`src/rtl/deserializer.sv`:
```
// Packs a stream of INWIDTH-bit words (first word into the LSB slice) into OUTWIDTH-bit blocks.
// Latency: out_valid rises one cycle after the word that completes a block; the output holds one block.
// Backpressure: while a block is held, in_ready follows out_ready, so a stalled consumer stalls the producer.
module deserializer #(
  parameter  int INWIDTH  = 64,
  parameter  int OUTWIDTH = 256,
  localparam int WORDS    = OUTWIDTH / INWIDTH,
  localparam int CW       = $clog2(WORDS) + 1
) (
  input  logic                clk,
  input  logic                rst,
  input  logic [INWIDTH-1:0]  in_data,
  input  logic                in_valid,
  input  logic                in_last,
  output logic                in_ready,
  output logic [OUTWIDTH-1:0] out_data,
  output logic                out_valid,
  input  logic                out_ready,
  output logic [CW-1:0]       out_words
);

  typedef enum logic {COLLECT, HOLD} state_t;

  state_t              state, state_n;
  logic [CW-1:0]       cnt, cnt_n;
  logic [OUTWIDTH-1:0] shift_buf, shift_buf_n;
  logic [OUTWIDTH-1:0] out_data_n;
  logic [CW-1:0]       out_words_n;
  logic [OUTWIDTH-1:0] merged;

  // Current partial block with the incoming word in slice cnt and every slice above it zeroed.
  always_comb begin
    merged = shift_buf;
    for (int i = 0; i < WORDS; i++) begin
      if (CW'(i) == cnt) begin
        merged[i*INWIDTH +: INWIDTH] = in_data;
      end else if (CW'(i) > cnt) begin
        merged[i*INWIDTH +: INWIDTH] = '0;
      end
    end
  end

  // State register; reset drops any block being filled or held.
  always_ff @(posedge clk or posedge rst) begin
    if (rst) begin
      state <= COLLECT;
    end else begin
      state <= state_n;
    end
  end

  // Next-state, datapath next values and handshake outputs.
  always_comb begin
    state_n     = state;
    cnt_n       = cnt;
    shift_buf_n = shift_buf;
    out_data_n  = out_data;
    out_words_n = out_words;
    in_ready    = 1'b1;
    out_valid   = 1'b0;
    case (state)
      COLLECT: begin
        in_ready = 1'b1;
        if (in_valid) begin
          if (in_last || cnt == CW'(WORDS - 1)) begin
            out_data_n  = merged;
            out_words_n = cnt + CW'(1);
            shift_buf_n = '0;
            cnt_n       = '0;
            state_n     = HOLD;
          end else begin
            shift_buf_n = merged;
            cnt_n       = cnt + CW'(1);
          end
        end
      end
      HOLD: begin
        out_valid = 1'b1;
        // Accept a word only in the cycle the held block leaves, so no bubble appears.
        in_ready  = out_ready;
        if (out_ready) begin
          if (in_valid) begin
            if (in_last) begin
              // Single-word block replaces the departing one and is held straight away.
              out_data_n  = OUTWIDTH'(in_data);
              out_words_n = CW'(1);
            end else begin
              shift_buf_n = OUTWIDTH'(in_data);
              cnt_n       = CW'(1);
              state_n     = COLLECT;
            end
          end else begin
            state_n = COLLECT;
          end
        end
      end
      default: state_n = COLLECT;
    endcase
  end

  // Datapath registers: partial-block buffer, word count and the presented block.
  always_ff @(posedge clk or posedge rst) begin
    if (rst) begin
      cnt       <= '0;
      shift_buf <= '0;
      out_data  <= '0;
      out_words <= '0;
    end else begin
      cnt       <= cnt_n;
      shift_buf <= shift_buf_n;
      out_data  <= out_data_n;
      out_words <= out_words_n;
    end
  end

endmodule

```
`config.mk`:
```
export PLATFORM = asap7
export DESIGN_NAME = deserializer
export DESIGN_NICKNAME = d
export VERILOG_FILES = /design/src/rtl/deserializer.sv
export SDC_FILE = /design/constraint.sdc
export NUM_CORES = 1
export LEC_CHECK = 0
export ABC_CLOCK_PERIOD_IN_PS = 1679
export BUFFER_PORTS_ARGS = -buffer_cell BUFx4_ASAP7_75t_R
export CORE_MARGIN = 2.5
export CORE_UTILIZATION = 54
export CORNER = TC
export DETAILED_ROUTE_END_ITERATION = 12
export GPL_TIMING_DRIVEN = 1
export PLACE_DENSITY = 0.81
export SLEW_MARGIN = 10
export SYNTH_ARGS = -nofsm -noshare
export SYNTH_HDL_FRONTEND = slang
export SYNTH_SLANG_ARGS = --single-unit
export TNS_END_PERCENT = 50
```
`constraint.sdc`:
```
# times in ps, capacitances in fF
create_clock -name clk -period 1679 [get_ports clk]
set_clock_uncertainty 15 [all_clocks]
set_input_delay 251.85 -clock clk [delete_from_list [all_inputs] [get_ports clk]]
set_output_delay 251.85 -clock clk [all_outputs]
set_load 1 [all_outputs]
```
`asap7_excerpts/config.mk`:
```
# Excerpt of asap7/config.mk
# The design's config.mk overrides what is set with ?=.
export DONT_USE_CELLS          = *x1p*_ASAP7* *xp*_ASAP7*
export DONT_USE_CELLS          += SDF* ICG*
export PLACE_DENSITY ?= 0.60
export MIN_ROUTING_LAYER       ?= M2
export MIN_CLK_ROUTING_LAYER   ?= M4
export MAX_ROUTING_LAYER       ?= M7
```
`asap7_excerpts/tech.lef`:
```
# Excerpt of asap7/lef/asap7_tech_1x_201209.lef
LAYER M1
  TYPE ROUTING ;
  DIRECTION VERTICAL ;
  PITCH 0.036 ;
  WIDTH 0.018 ;
END M1
LAYER M2
  TYPE ROUTING ;
  DIRECTION HORIZONTAL ;
  WIDTH 0.018 ;
  PITCH 0.045 0.036 ;
END M2
LAYER M3
  TYPE ROUTING ;
  DIRECTION VERTICAL ;
  PITCH 0.036 ;
  WIDTH 0.018 ;
END M3
LAYER M4
  TYPE ROUTING ;
  DIRECTION HORIZONTAL ;
  PITCH 0.048 ;
  WIDTH 0.024 ;
END M4
LAYER M5
  TYPE ROUTING ;
  DIRECTION VERTICAL ;
  PITCH 0.048 ;
  WIDTH 0.024 ;
END M5
LAYER M6
  TYPE ROUTING ;
  DIRECTION HORIZONTAL ;
  PITCH 0.064 ;
  WIDTH 0.032 ;
END M6
LAYER M7
  TYPE ROUTING ;
  DIRECTION VERTICAL ;
  PITCH 0.064 ;
  WIDTH 0.032 ;
  TYPE ROUTING ;
  DIRECTION VERTICAL ;
END M7
# Excerpt of asap7/lef/asap7sc7p5t_28_R_1x_220121a.lef
SITE asap7sc7p5t
  CLASS CORE ;
  SIZE 0.054 BY 0.270 ;
END asap7sc7p5t
```
`asap7_excerpts/setRC.tcl`:
```
# Excerpt of asap7/setRC.tcl
# kohm/um and fF/um, for estimates until the routed wires are extracted.
set_layer_rc -layer M2 -resistance 4.62311E-02 -capacitance 1.84542E-01
set_layer_rc -layer M3 -resistance 3.63251E-02 -capacitance 1.53955E-01
set_layer_rc -layer M4 -resistance 2.03083E-02 -capacitance 1.89434E-01
set_layer_rc -layer M5 -resistance 1.93005E-02 -capacitance 1.71593E-01
set_layer_rc -layer M6 -resistance 1.18619E-02 -capacitance 1.76146E-01
set_layer_rc -layer M7 -resistance 1.25311E-02 -capacitance 1.47030E-01
set_wire_rc -signal -resistance 3.23151E-02 -capacitance 1.73323E-01
set_wire_rc -clock -resistance 5.13971E-02 -capacitance 1.44549E-01
```
`asap7_excerpts/cells.lib`:
```
/* Excerpt of the cell library that the flow read, with its values unchanged. Cells: for some kinds
   of gate, the type with the most total area after synthesis of the first run. Some cells of the
   worst setup path after synthesis of the first run are included. Delay tables are given for some
   arcs of that path. Units and nominal conditions, the same in each file, are given once.
   Everything else is left out. */
/* asap7/lib/NLDM/asap7sc7p5t_AO_RVT_TT_nldm_211120.lib.gz */
library (asap7sc7p5t_AO_RVT_TT_nldm_211120) {
  delay_model : table_lookup;
  capacitive_load_unit (1,ff);
  leakage_power_unit : "1pW";
  time_unit : "1ps";
  voltage_unit : "1V";
  nom_temperature : 25;
  nom_voltage : 0.7;
  operating_conditions (PVT_0P7V_25C) {
    process : 1;
    temperature : 25;
    voltage : 0.7;
  }
  cell (AO21x1_ASAP7_75t_R) {
    area : 0.08748;
    leakage_power () {
      value : 121.333;
    }
    pin (Y) {
      direction : output;
      function : "(A1 * A2) + (B)";
    }
    pin (A1) {
      direction : input;
      capacitance : 0.556025;
    }
    pin (A2) {
      direction : input;
      capacitance : 0.57002;
    }
    pin (B) {
      direction : input;
      capacitance : 0.570737;
    }
  }
}
/* asap7/lib/NLDM/asap7sc7p5t_INVBUF_RVT_TT_nldm_220122.lib.gz */
library (asap7sc7p5t_INVBUF_RVT_TT_nldm_211120) {
  lu_table_template (delay_template_7x7_x1) {
    variable_1 : input_net_transition;
    variable_2 : total_output_net_capacitance;
  }
  cell (BUFx6f_ASAP7_75t_R) {
    area : 0.1458;
    pin (Y) {
      direction : output;
      function : "A";
      timing () {
        related_pin : "A";
        timing_sense : positive_unate;
        timing_type : combinational;
        cell_fall (delay_template_7x7_x1) {
          index_1 ("5, 10, 20, 40, 80, 160, 320");
          index_2 ("2.88, 5.76, 11.52, 23.04, 46.08, 92.16, 184.32");
          values ( \
            "15.8558, 18.1043, 21.8641, 28.5753, 41.4033, 66.7055, 117.228", \
            "17.6858, 19.9362, 23.7036, 30.4251, 43.2495, 68.5685, 119.083", \
            "21.2604, 23.4789, 27.2467, 33.9522, 46.7578, 72.028, 122.543", \
            "27.2737, 29.6023, 33.501, 40.2615, 53.0502, 78.4474, 128.971", \
            "35.5785, 38.1133, 42.1747, 49.1103, 61.9839, 87.2891, 137.748", \
            "46.8189, 49.6562, 54.0969, 61.3466, 74.2953, 99.6163, 150.213", \
            "62.2754, 65.5446, 70.569, 78.3292, 91.6669, 116.761, 167" \
          );
        }
      }
    }
    pin (A) {
      direction : input;
      capacitance : 1.20287;
    }
  }
  cell (INVx1_ASAP7_75t_R) {
    area : 0.04374;
    leakage_power () {
      value : 51.1588;
    }
    pin (Y) {
      direction : output;
      function : "!A";
    }
    pin (A) {
      direction : input;
      capacitance : 0.619928;
    }
  }
}
/* asap7/lib/NLDM/asap7sc7p5t_OA_RVT_TT_nldm_211120.lib.gz */
library (asap7sc7p5t_OA_RVT_TT_nldm_211120) {
  cell (OAI22x1_ASAP7_75t_R) {
    area : 0.1458;
    leakage_power () {
      value : 175.944;
    }
    pin (Y) {
      direction : output;
      function : "(!A1 * !A2) + (!B1 * !B2)";
    }
    pin (A1) {
      direction : input;
      capacitance : 1.07027;
    }
    pin (A2) {
      direction : input;
      capacitance : 1.2082;
    }
    pin (B1) {
      direction : input;
      capacitance : 0.978748;
    }
    pin (B2) {
      direction : input;
      capacitance : 1.12179;
    }
  }
}
/* asap7/lib/NLDM/asap7sc7p5t_SEQ_RVT_TT_nldm_220123.lib */
library (asap7sc7p5t_SEQ_RVT_TT_nldm_220123) {
  cell (DFFASRHQNx1_ASAP7_75t_R) {
    area : 0.37908;
    leakage_power () {
      value : 288.555;
    }
    pin (QN) {
      direction : output;
      function : "IQN";
    }
    pin (CLK) {
      direction : input;
      capacitance : 0.462899;
    }
    pin (D) {
      direction : input;
      capacitance : 0.561679;
    }
    pin (RESETN) {
      direction : input;
      capacitance : 0.73979;
    }
    pin (SETN) {
      direction : input;
      capacitance : 1.07945;
    }
    ff (IQN,IQNN) {
      clear : "!SETN";
      clocked_on : "CLK";
      next_state : "!D";
      preset : "!RESETN";
    }
  }
}
/* asap7/lib/NLDM/asap7sc7p5t_SIMPLE_RVT_TT_nldm_211120.lib.gz */
library (asap7sc7p5t_SIMPLE_RVT_TT_nldm_211120) {
  lu_table_template (delay_template_7x7_x1) {
    variable_1 : input_net_transition;
    variable_2 : total_output_net_capacitance;
  }
  cell (NOR2x1_ASAP7_75t_R) {
    area : 0.08748;
    leakage_power () {
      value : 82.0628;
    }
    pin (Y) {
      direction : output;
      function : "(!A * !B)";
    }
    pin (A) {
      direction : input;
      capacitance : 1.00136;
    }
    pin (B) {
      direction : input;
      capacitance : 1.01718;
    }
  }
  cell (OR2x2_ASAP7_75t_R) {
    area : 0.08748;
    pin (Y) {
      direction : output;
      function : "(A) + (B)";
      timing () {
        related_pin : "B";
        timing_sense : positive_unate;
        timing_type : combinational;
        cell_fall (delay_template_7x7_x1) {
          index_1 ("5, 10, 20, 40, 80, 160, 320");
          index_2 ("1.44, 2.88, 5.76, 11.52, 23.04, 46.08, 92.16");
          values ( \
            "22.7402, 26.1801, 31.8515, 41.8772, 60.9155, 98.477, 173.418", \
            "24.0987, 27.5225, 33.2169, 43.2571, 62.3079, 99.8879, 174.817", \
            "27.3217, 30.7461, 36.4453, 46.491, 65.5452, 103.114, 178.033", \
            "33.2661, 36.7419, 42.4701, 52.54, 71.5134, 109.112, 184.046", \
            "41.655, 45.286, 51.1951, 61.4608, 80.6826, 118.15, 193.069", \
            "53.1033, 57.0376, 63.2255, 73.6393, 92.5639, 130.781, 205.428", \
            "68.0405, 72.4828, 79.3239, 90.0236, 109.318, 146.76, 221.716" \
          );
        }
      }
    }
    pin (A) {
      direction : input;
      capacitance : 0.506717;
    }
    pin (B) {
      direction : input;
      capacitance : 0.520764;
    }
  }
}
```
-- Cells and area after synthesis of the first run, for the excerpt's cell types
- instances and area (cell ; count ; area (um2)):
    DFFASRHQNx1 ; 519 ; 196.743
    OAI22x1 ; 193 ; 28.139
    AO21x1 ; 314 ; 27.469
    NOR2x1 ; 256 ; 22.395
    INVx1 ; 457 ; 19.989
    BUFx6f ; 5 ; 0.729
    OR2x2 ; 2 ; 0.175
    types not in the excerpt (25) ; 1106 ; 121.145
    total ; 2852 ; 416.784

-- Cell delays on the worst setup path before layout of the first run
OpenSTA, ideal clock, no wires.
- path kind: input -> output
- input arrival: 251.8 ps
- arcs (cell ; arc ; edge in and out ; slew at the input (ps) ; fanout ; load capacitance (fF) ; arc delay (ps) ; arrival at the output (ps)):
    BUFx3 ; A->Y ; fall->fall ; 0.0 ; 7 ; 4.20 ; 18.9 ; 270.7
    OR2x2 ; B->Y ; fall->fall ; 14.1 ; 1 ; 1.20 ; 24.9 ; 295.6
    BUFx6f ; A->Y ; fall->fall ; 10.4 ; 4 ; 3.27 ; 18.1 ; 313.8
- data arrival time: 313.8 ps
- required time: 1412.1 ps
- setup slack: 1098.4 ps

==> flow_summary.json, run 1 <==
{
  "status": "finished, final reports clean",
  "yosys_warnings": 1,
  "place.detailed.hpwl_um": 7160,
  "final_antenna_net_count": 0,
  "final_worst_path_period_need_ps": 672,
  "critPathRequiredTime_ps": 1736,
  "place_area_um2": 460,
  "synth_cells": 2852,
  "portBuffers": 329,
  "globalRoute.totalOverflow": 0,
  "synth_seq_cells": 519,
  "unrepaired_setup_endpoints_after_global_routing": "no",
  "final-instance-count-excl-fill": 3757,
  "avgSynthCellArea_um2": 0.146,
  "crit_type": "input port to register",
  "cp_data_arrival_time_ps": 728,
  "num_rows": 102,
  "grt_start_max_net_pins": 149,
  "layout_worst_path_cycle_share_pct": 40.0,
  "gpl.final_weighted_congestion": 0.573,
  "yosys.cell_types.count": 32,
  "fp.dieArea_mm2": 0.00107,
  "clk-insertion-delay-late_ps": 103,
  "clock_tree.root_cell": "BUFx8",
  "timing.critical_path.fanout_max": 76,
  "endpoint_kind": "register",
  "post_route_cells_drive_above_1_share_pct": 22.3,
  "cts.hold.buffers_added": 0,
  "cts_buffer_depth": 3,
  "whs_ps": 41.4,
  "finish.instance_area_um2": 475,
  "numClockSinks": 519,
  "power-per-cell-area_mw_per_mm2": 2200,
  "syn_area_um2": 417,
  "drt_drc_violations_left": 0,
  "final_hold_viol_count": 0,
  "synth_simple_gate_area_share_pct": 13.3,
  "cts_repair_resizes": 0,
  "post_synth_xor_area_fraction_pct": 0.0385,
  "vdd.ir_drop.worst_mv": 1.30,
  "synth_compound_gate_area_share_pct": 28.6,
  "first_global_vias": 27300,
  "dominant_combinational_cell_family_by_area_after_synthesis": "compound AO/OA/AOI/OAI gates",
  "avgViaCountPerCell": 8.52,
  "gr-usage-all-layers_pct": 12.3,
  "cts.repair_timing.setup_buffer_count": 0,
  "cts_buffers": 29,
  "num-fill-cells": 3894,
  "m2Wirelength_um": 3570,
  "final.setup.tns_ps": 0,
  "synth_adder_area_share_pct": 0,
  "yosysSeqAreaShare_pct": 47.2,
  "cts_tree": "done",
  "flow.area_growth_from_synthesis_pct": 14.1,
  "ant_cells": 0,
  "drt-pass1-iter-count": 4,
  "max_slew.worst_pin.slew_ps": 295,
  "top_ff_cell_synth": "DFFASRHQNx1",
  "fp.dieW_um": 32.8,
  "wl_m3_um": 5440,
  "achievable-frequency_mhz": 1490,
  "final_net_count": 3550,
  "core_um2": 763,
  "final-max-slew-violation-count": 0,
  "numPlacedInstances": 3697,
  "max_cap_viol_count": 0,
  "timing.critical_path.from_type": "input port",
  "routed_wl_um": 11400,
  "leakage_power_nw": 328,
  "worst_slew_margin_rel_pct": 7.82,
  "die_height_um": 32.8,
  "async_set_reset_flop_share_out_of_synthesis_pct": 100,
  "timing.final.setup_violations": 0,
  "m4_length_um": 1980,
  "via_count": 32000,
  "clk_pin_slew_ps": 17,
  "cts_htree_levels": 1,
  "initial_utilization_pct": 54.6,
  "total_power_mw": 1.05,
  "io-pin-count": 330,
  "drtIter0Drc": 973,
  "grt_pass1_wl_um": 16900,
  "routedWlPerCell_um": 3.05,
  "min_path_type": "register to register"
}
sequential cells by signal (all words and copies together) (netlist names):
register   cells
out_data     256
shift_buf    256
cnt            3
out_words      3
state          1
cell families (layout without fill, tap and decap cells):
| group | after synthesis | after routing |
|---|---|---|
| xor gates and xnor gates | 1 | 1 |
| DFF | 519 | 519 |
| buffers and inverters | 755 | 886 |
| other | 1 | 519 |
| and+or+nand+nor | 602 | 602 |
| AOI/OAI and AO/OA | 974 | 974 |
per-layer routing:
metal	share of wire [%]	track usage (%)
M2	31	28.8
M3	48	24.3
M4	17	4.20
M5	3.9	2.90
M6	0.017	0
M7	0	0
critical path: stages:
cell	delay (ps)
BUFx4	50
INVx4	58
OR4x1	61
OA211x2	70
BUFx3	96
NOR2x1	29
power breakdown:
group          switching (mW)  leakage [nW]  internal, mW  total (mW)
Combinational           0.206           231         0.188       0.394
Clock                   0.131          18.1         0.141       0.272
Sequential             0.0434          78.8         0.338       0.381
Total                   0.380           328         0.667        1.05
placed cells by master, fill, tap and decap left out, types with 2 or more instances in the layout:
master	instances
DFFASRHQNx1	519
TIEHIx1	519
INVx1	454
BUFx4	329
AO21x1	313
NOR2x1	256
AND4x1	193
OAI22x1	193
OA21x2	131
NAND2x1	70
AND3x1	68
AO32x1	65
OA211x2	65
OA31x2	64
AO222x2	64
AO22x1	63
BUFx16f	29
BUFx3	27
AO21x2	12
BUFx8	10
AND2x2	7
INVx4	7
BUFx10	7
BUFx6f	7
BUFx24	6
BUFx2	3
OR2x2	2
INVx2	2
INVx3	2
AOI21x1	2
OR3x1	2
OR4x1	2
cell usage after synthesis (2+ instances only):
| library cell | count | area [µm²] |
|---|---|---|
| AND2x2 | 7 | 0.612 |
| NAND2x1 | 70 | 6.12 |
| AO32x1 | 65 | 7.58 |
| AO21x1 | 314 | 27.5 |
| OA211x2 | 65 | 7.58 |
| INVx1 | 457 | 20.0 |
| AND3x1 | 68 | 5.95 |
| BUFx3 | 49 | 4.29 |
| BUFx12f | 7 | 1.84 |
| BUFx4f | 22 | 2.57 |
| BUFx2 | 212 | 15.5 |
| OR4x1 | 2 | 0.204 |
| OAI22x1 | 193 | 28.1 |
| AOI21x1 | 2 | 0.233 |
| NOR2x1 | 256 | 22.4 |
| AO22x1 | 63 | 8.27 |
| BUFx6f | 5 | 0.729 |
| DFFASRHQNx1 | 519 | 197 |
| OR3x1 | 2 | 0.175 |
| OA21x2 | 131 | 13.4 |
| AO222x2 | 64 | 11.2 |
| INVx2 | 3 | 0.175 |
| AND4x1 | 193 | 19.7 |
| OA31x2 | 64 | 14.0 |
| AO21x2 | 11 | 1.12 |
| OR2x2 | 2 | 0.175 |
layout make-up:
class	count	area, µm²	share of cell area [%]
timing repair buffer	375	41.2	8.66
tie	519	22.7	4.78
tap	256	7.46	1.57
multi-input combinational	1577	175	36.8
inverter	460	20.4	4.29
sequential	519	197	41.4
clock buffer	43	11.1	2.34
clock inverter	8	0.816	0.172
stage by stage:
stage               utilization [%]  worst slack [ps]
detailed placement             60.3               960
CTS                            61.8              1060
global placement               60.3               973
floorplan                         -               694
global route                   62.3              1008
finish                         62.3              1007
worst paths after layout:
path                          startpoint              to  slack (ps)  cells past startpoint
setup reg to reg                  cnt[0]   out_data[247]        1084                      6
max in group asynchronous            rst  shift_buf[187]        1155                      5
setup / recovery                in_valid  shift_buf[206]        1007                      6
min in group asynchronous            rst  shift_buf[102]         152                      2
hold / removal             out_data[101]   out_data[101]          41                      1
hold reg to reg            out_data[101]   out_data[101]          41                      1
Power figures use the tool's default switching activity.
==> run 2, diff against run 1 <==
- ABC_CLOCK_PERIOD_IN_PS: 1679 -> 670
- CORE_UTILIZATION: 54 -> 60
- PLACE_DENSITY: 0.81 -> 0.85
- clock period: 1679 -> 670 ps (I/O delays scaled with it)
==> flow_summary.json, run 2 (synthesized netlist as in run 1, its figures left out) <==
{
  "clk-insertion-delay-late_ps": 102,
  "timing.critical_path.from_type": "register",
  "worstRegToRegCells": 6,
  "avgViaCountPerCell": 8.59,
  "leading_registers_by_flop_count": "out_data (256), shift_buf (256)",
  "crit_start": "cnt[0]",
  "vdd.ir_drop.worst_mv": 3.48,
  "cts_buffer_depth": 3,
  "numClockSinks": 519,
  "drt-pass1-iter-count": 6,
  "post_route_cells_drive_above_1_share_pct": 22.4,
  "globalRoute.totalOverflow": 0,
  "mostFrequentLayoutCells": "DFFASRHQNx1 (519), TIEHIx1 (519), INVx1 (454)",
  "clk_pin_slew_ps": 17,
  "gr-usage-all-layers_pct": 12.9,
  "timing.critical_path.fanout_max": 62,
  "min_path_type": "input port to asynchronous set/reset pin",
  "worst_slew_margin_rel_pct": -3.92,
  "core_um2": 682,
  "drt_drc_violations_left": 0,
  "power-per-cell-area_mw_per_mm2": 5530,
  "numPlacedInstances": 3684,
  "final_worst_path_period_need_ps": 487,
  "final_antenna_net_count": 0,
  "io-pin-count": 330,
  "cts_tree": "done",
  "failed_checks": "max-slew violations",
  "flow.area_growth_from_synthesis_pct": 14.2,
  "fp.dieW_um": 31.4,
  "grt_start_max_net_pins": 135,
  "status": "complete, but fails checks",
  "portBuffers": 329,
  "cp_data_arrival_time_ps": 560,
  "final_net_count": 3553,
  "critPathRequiredTime_ps": 743,
  "crit_type": "register to register",
  "endpoint_kind": "register",
  "place.detailed.hpwl_um": 7280,
  "final-instance-count-excl-fill": 3747,
  "grt_pass1_wl_um": 16700,
  "cts.repair_timing.setup_buffer_count": 0,
  "final-max-slew-violation-count": 39,
  "unrepaired_setup_endpoints_after_global_routing": "no",
  "final_hold_viol_count": 0,
  "achievable-frequency_mhz": 2060,
  "layout_worst_path_cycle_share_pct": 72.6,
  "timing.final.setup_violations": 0,
  "cts_buffers": 28,
  "max_slew.worst_pin.slew_ps": 333,
  "initial_utilization_pct": 61.1,
  "leakage_power_nw": 330,
  "ant_cells": 0,
  "regToRegEndpoint": "shift_buf[148]",
  "clock_tree.root_cell": "BUFx8",
  "first_global_vias": 28100,
  "worstSetupEndpoint": "shift_buf[148]",
  "worst-r2r-setup-slack_ps": 183,
  "final.setup.tns_ps": 0,
  "rr_startpoint": "cnt[0]",
  "routedWlPerCell_um": 2.98,
  "gpl.final_weighted_congestion": 0.596,
  "via_count": 32200,
  "num_rows": 96,
  "drtIter0Drc": 988,
  "die_height_um": 31.4,
  "routed_wl_um": 11200,
  "max_cap_viol_count": 0,
  "fp.dieArea_um2": 983,
  "cts_htree_levels": 1
}
-- run 2: timing repair --
action,in CTS,in global routing
endpoints found under the hold margin,0,2
resized for setup,0,0
hold buffers,0,1
-- run 2: per-layer routing --
layer | global-route usage (%) | routed length (µm) | up-vias
M1 | - | - | 10700
M2 | 29.0 | 3150 | 17500
M3 | 26.6 | 5520 | 3512
M4 | 4.46 | 1970 | 416
M5 | 3.34 | 504 | 6
M6 | 0 | 11 | 2
M7 | 0 | 0 | -
-- run 2: critical path: stages, from the launching register on --
cell         delay (ps)
DFFASRHQNx1          64
BUFx3                52
OA21x2               90
BUFx3               101
NOR2x1               35
OA21x2               33
AO32x1               32
-- run 2: per-stage QoR --
step / utilization (%) / hold WS (ps) / instance area, µm² / worst slack, ps / power (mW)
3_3_place_gp: 67.4 / 41.4 / 460 / 163 / 1.92
6_report: 69.8 / 15.4 / 476 / 183 / 2.63
2_1_floorplan: - / 39.8 / 439 / 80.3 / 1.69
5_1_grt: 69.8 / 15.6 / 476 / 171 / 2.70
3_5_place_dp: 67.4 / 41.8 / 460 / 153 / 1.94
4_1_cts: 69.3 / 2.82 / 472 / 182 / 2.61
-- run 2: power by group --
part           leakage, nW  switching (mW)  internal [mW]
combinational          232           0.519          0.468
sequential            78.8           0.105          0.846
clock                 18.7           0.328          0.366
total                  330           0.952           1.68
-- run 2: how the worst min path moves through the flow --
stage                          end  slack (ps)  cells past startpoint
detailed placement  shift_buf[100]          42                      1
global placement     shift_buf[82]          41                      1
floorplan             out_words[1]          40                      1
CTS                  out_data[232]           3                      2
global route         out_data[236]          16                      3
finish               out_data[236]          15                      3
-- run 2: area by class of cell --
cell class	instances	area, µm²
Clock inverter	8	0.977
Fill cell	3266	206
Tap cell	241	7.03
Multi-Input combinational cell	1577	175
Inverter	460	20.4
Sequential cell	519	197
Tie cell	519	22.7
Clock buffer	44	11.5
Timing Repair Buffer	379	41.6
==> run 3, diff against run 2 <==
- ABC_CLOCK_PERIOD_IN_PS: 670 -> 480
- clock period: 670 -> 480 ps (I/O delays scaled with it)
==> flow_summary.json, run 3 (synthesized netlist as in run 1, its figures left out) <==
{
  "leading_registers_by_flop_count": "out_data (256), shift_buf (256)",
  "via_count": 32300,
  "final-max-slew-violation-count": 47,
  "timing.final.setup_violations": 0,
  "critical_path_cell_list": "INVx5, BUFx10, BUFx4",
  "worst_slew_margin_rel_pct": -15.4,
  "status": "complete, but fails checks",
  "drt-pass1-iter-count": 7,
  "clock_tree.root_cell": "BUFx8",
  "fp.dieW_um": 31.4,
  "fp.dieArea_um2": 983,
  "final_antenna_net_count": 0,
  "final_hold_viol_count": 0,
  "layout_worst_path_cycle_share_pct": 95.1,
  "place.detailed.hpwl_um": 7520,
  "setup_slack_ps": 23.7,
  "gpl.final_weighted_congestion": 0.600,
  "avgViaCountPerCell": 8.57,
  "wl_m3_um": 5550,
  "final_worst_path_period_need_ps": 456,
  "globalRoute.totalOverflow": 0,
  "power-per-cell-area_mw_per_mm2": 7720,
  "finish.utilization_pct": 69.9,
  "post_route_cells_drive_above_1_share_pct": 22.8,
  "numPlacedInstances": 3710,
  "achievable-frequency_mhz": 2190,
  "rr_startpoint": "cnt[2]",
  "grt_pass1_wl_um": 16800,
  "dp_worst_setup_slack_ps": 87.1,
  "cts_htree_levels": 1,
  "clk_pin_slew_ps": 22,
  "timing.critical_path.fanout_max": 195,
  "numClockSinks": 519,
  "final_net_count": 3573,
  "critical_path.max_stage_delay_ps": 92,
  "portBuffers": 329,
  "final-instance-count-excl-fill": 3767,
  "cts_buffers": 28,
  "cts.repair_timing.setup_buffer_count": 0,
  "timing.critical_path.from_type": "register",
  "routed_wl_um": 11300,
  "die_height_um": 31.4,
  "num-fill-cells": 3383,
  "final.setup.tns_ps": 0,
  "m4_length_um": 2030,
  "initial_utilization_pct": 61.1,
  "clk-insertion-delay-late_ps": 102,
  "routedWlPerCell_um": 3.01,
  "gr-usage-all-layers_pct": 13.1,
  "min_from": "in_data[3]",
  "failed_checks": "max-slew violations",
  "grt_start_max_net_pins": 196,
  "ant_cells": 0,
  "drt_drc_violations_left": 0,
  "timing.critical_path.slowest_stage_cell": "DFFASRHQNx1",
  "flow.area_growth_from_synthesis_pct": 14.4,
  "vdd.ir_drop.worst_mv": 4.64,
  "io-pin-count": 330,
  "unrepaired_setup_endpoints_after_global_routing": "no",
  "cts_tree": "done",
  "whs_ps": 8.31,
  "cts_buffer_depth": 3,
  "critPathRequiredTime_ps": 393,
  "cp_data_arrival_time_ps": 369,
  "num_rows": 96,
  "core_um2": 682,
  "crit_type": "register to output pin",
  "first_global_vias": 28100,
  "crit_start": "state",
  "mostFrequentLayoutCells": "DFFASRHQNx1 (519), TIEHIx1 (519), INVx1 (454)",
  "drtIter0Drc": 1245,
  "max_cap_viol_count": 0,
  "min_path_type": "input port to register",
  "m2Wirelength_um": 3230,
  "leakage_power_nw": 330,
  "max_slew.worst_pin.slew_ps": 369,
  "endpoint_kind": "output pin"
}
## run 3: cell types whose count changed in the layout (fill, tap and decap cells not counted), moves of 4 or more
cell    delta
BUFx6f    +15
BUFx3      +8
BUFx8      -5
BUFx10     +5
INVx5      +5
BUFx24     -4
## run 3: layout make-up
type / instances / area [µm²] / area share [%]
Sequential cell: 519 / 197 / 41.3
Clock buffer: 42 / 11.3 / 2.36
Inverter: 460 / 20.5 / 4.29
Tie cell: 519 / 22.7 / 4.76
Tap cell: 241 / 7.03 / 1.47
Clock inverter: 10 / 1.20 / 0.251
Timing Repair Buffer: 399 / 42.5 / 8.90
Multi-Input combinational cell: 1577 / 175 / 36.7
## run 3: what timing repair did
action | CTS | global route
endpoints found under the hold margin | 88 | 0
gates resized for setup | 0 | 0
hold buffers | 3 | 0
## run 3: per-stage QoR
stage	area (µm²)	power, mW
2_1_floorplan	439	2.35
3_3_place_gp	463	2.69
3_5_place_dp	463	2.72
4_1_cts	476	3.67
5_1_grt	477	3.78
6_report	477	3.68
## run 3: path summary, 6_finish.rpt
kind	end	slack [ps]	cells past startpoint
max	out_valid	24	3
min	shift_buf[3]	8	3
max reg2reg	out_data[96]	45	5
min reg2reg	shift_buf[65]	41	1
max in group asynchronous	shift_buf[133]	259	5
min in group asynchronous	out_data[234]	14	4
## run 3: worst max-delay path, delay by kind of cell, from the launching register on
family	cells	cell delay (ps)
buffers and inverters	3	129
DFF	1	92
## run 3: report_power, final
part	switching, mW	leakage [nW]	total (mW)	internal (mW)
combinational	0.725	233	1.38	0.658
clock	0.463	18.7	0.967	0.505
sequential	0.150	78.8	1.33	1.18
## run 3: metal layers
metal / GRT usage, % / vias up / part of all wire [%]
M7: 0 / - / 0.026
M4: 4.63 / 419 / 18
M5: 3.24 / 16 / 4.4
M2: 29.4 / 17400 / 29
M6: 0.0730 / 4 / 0.17
M1: - / 10700 / -
M3: 26.8 / 3654 / 49
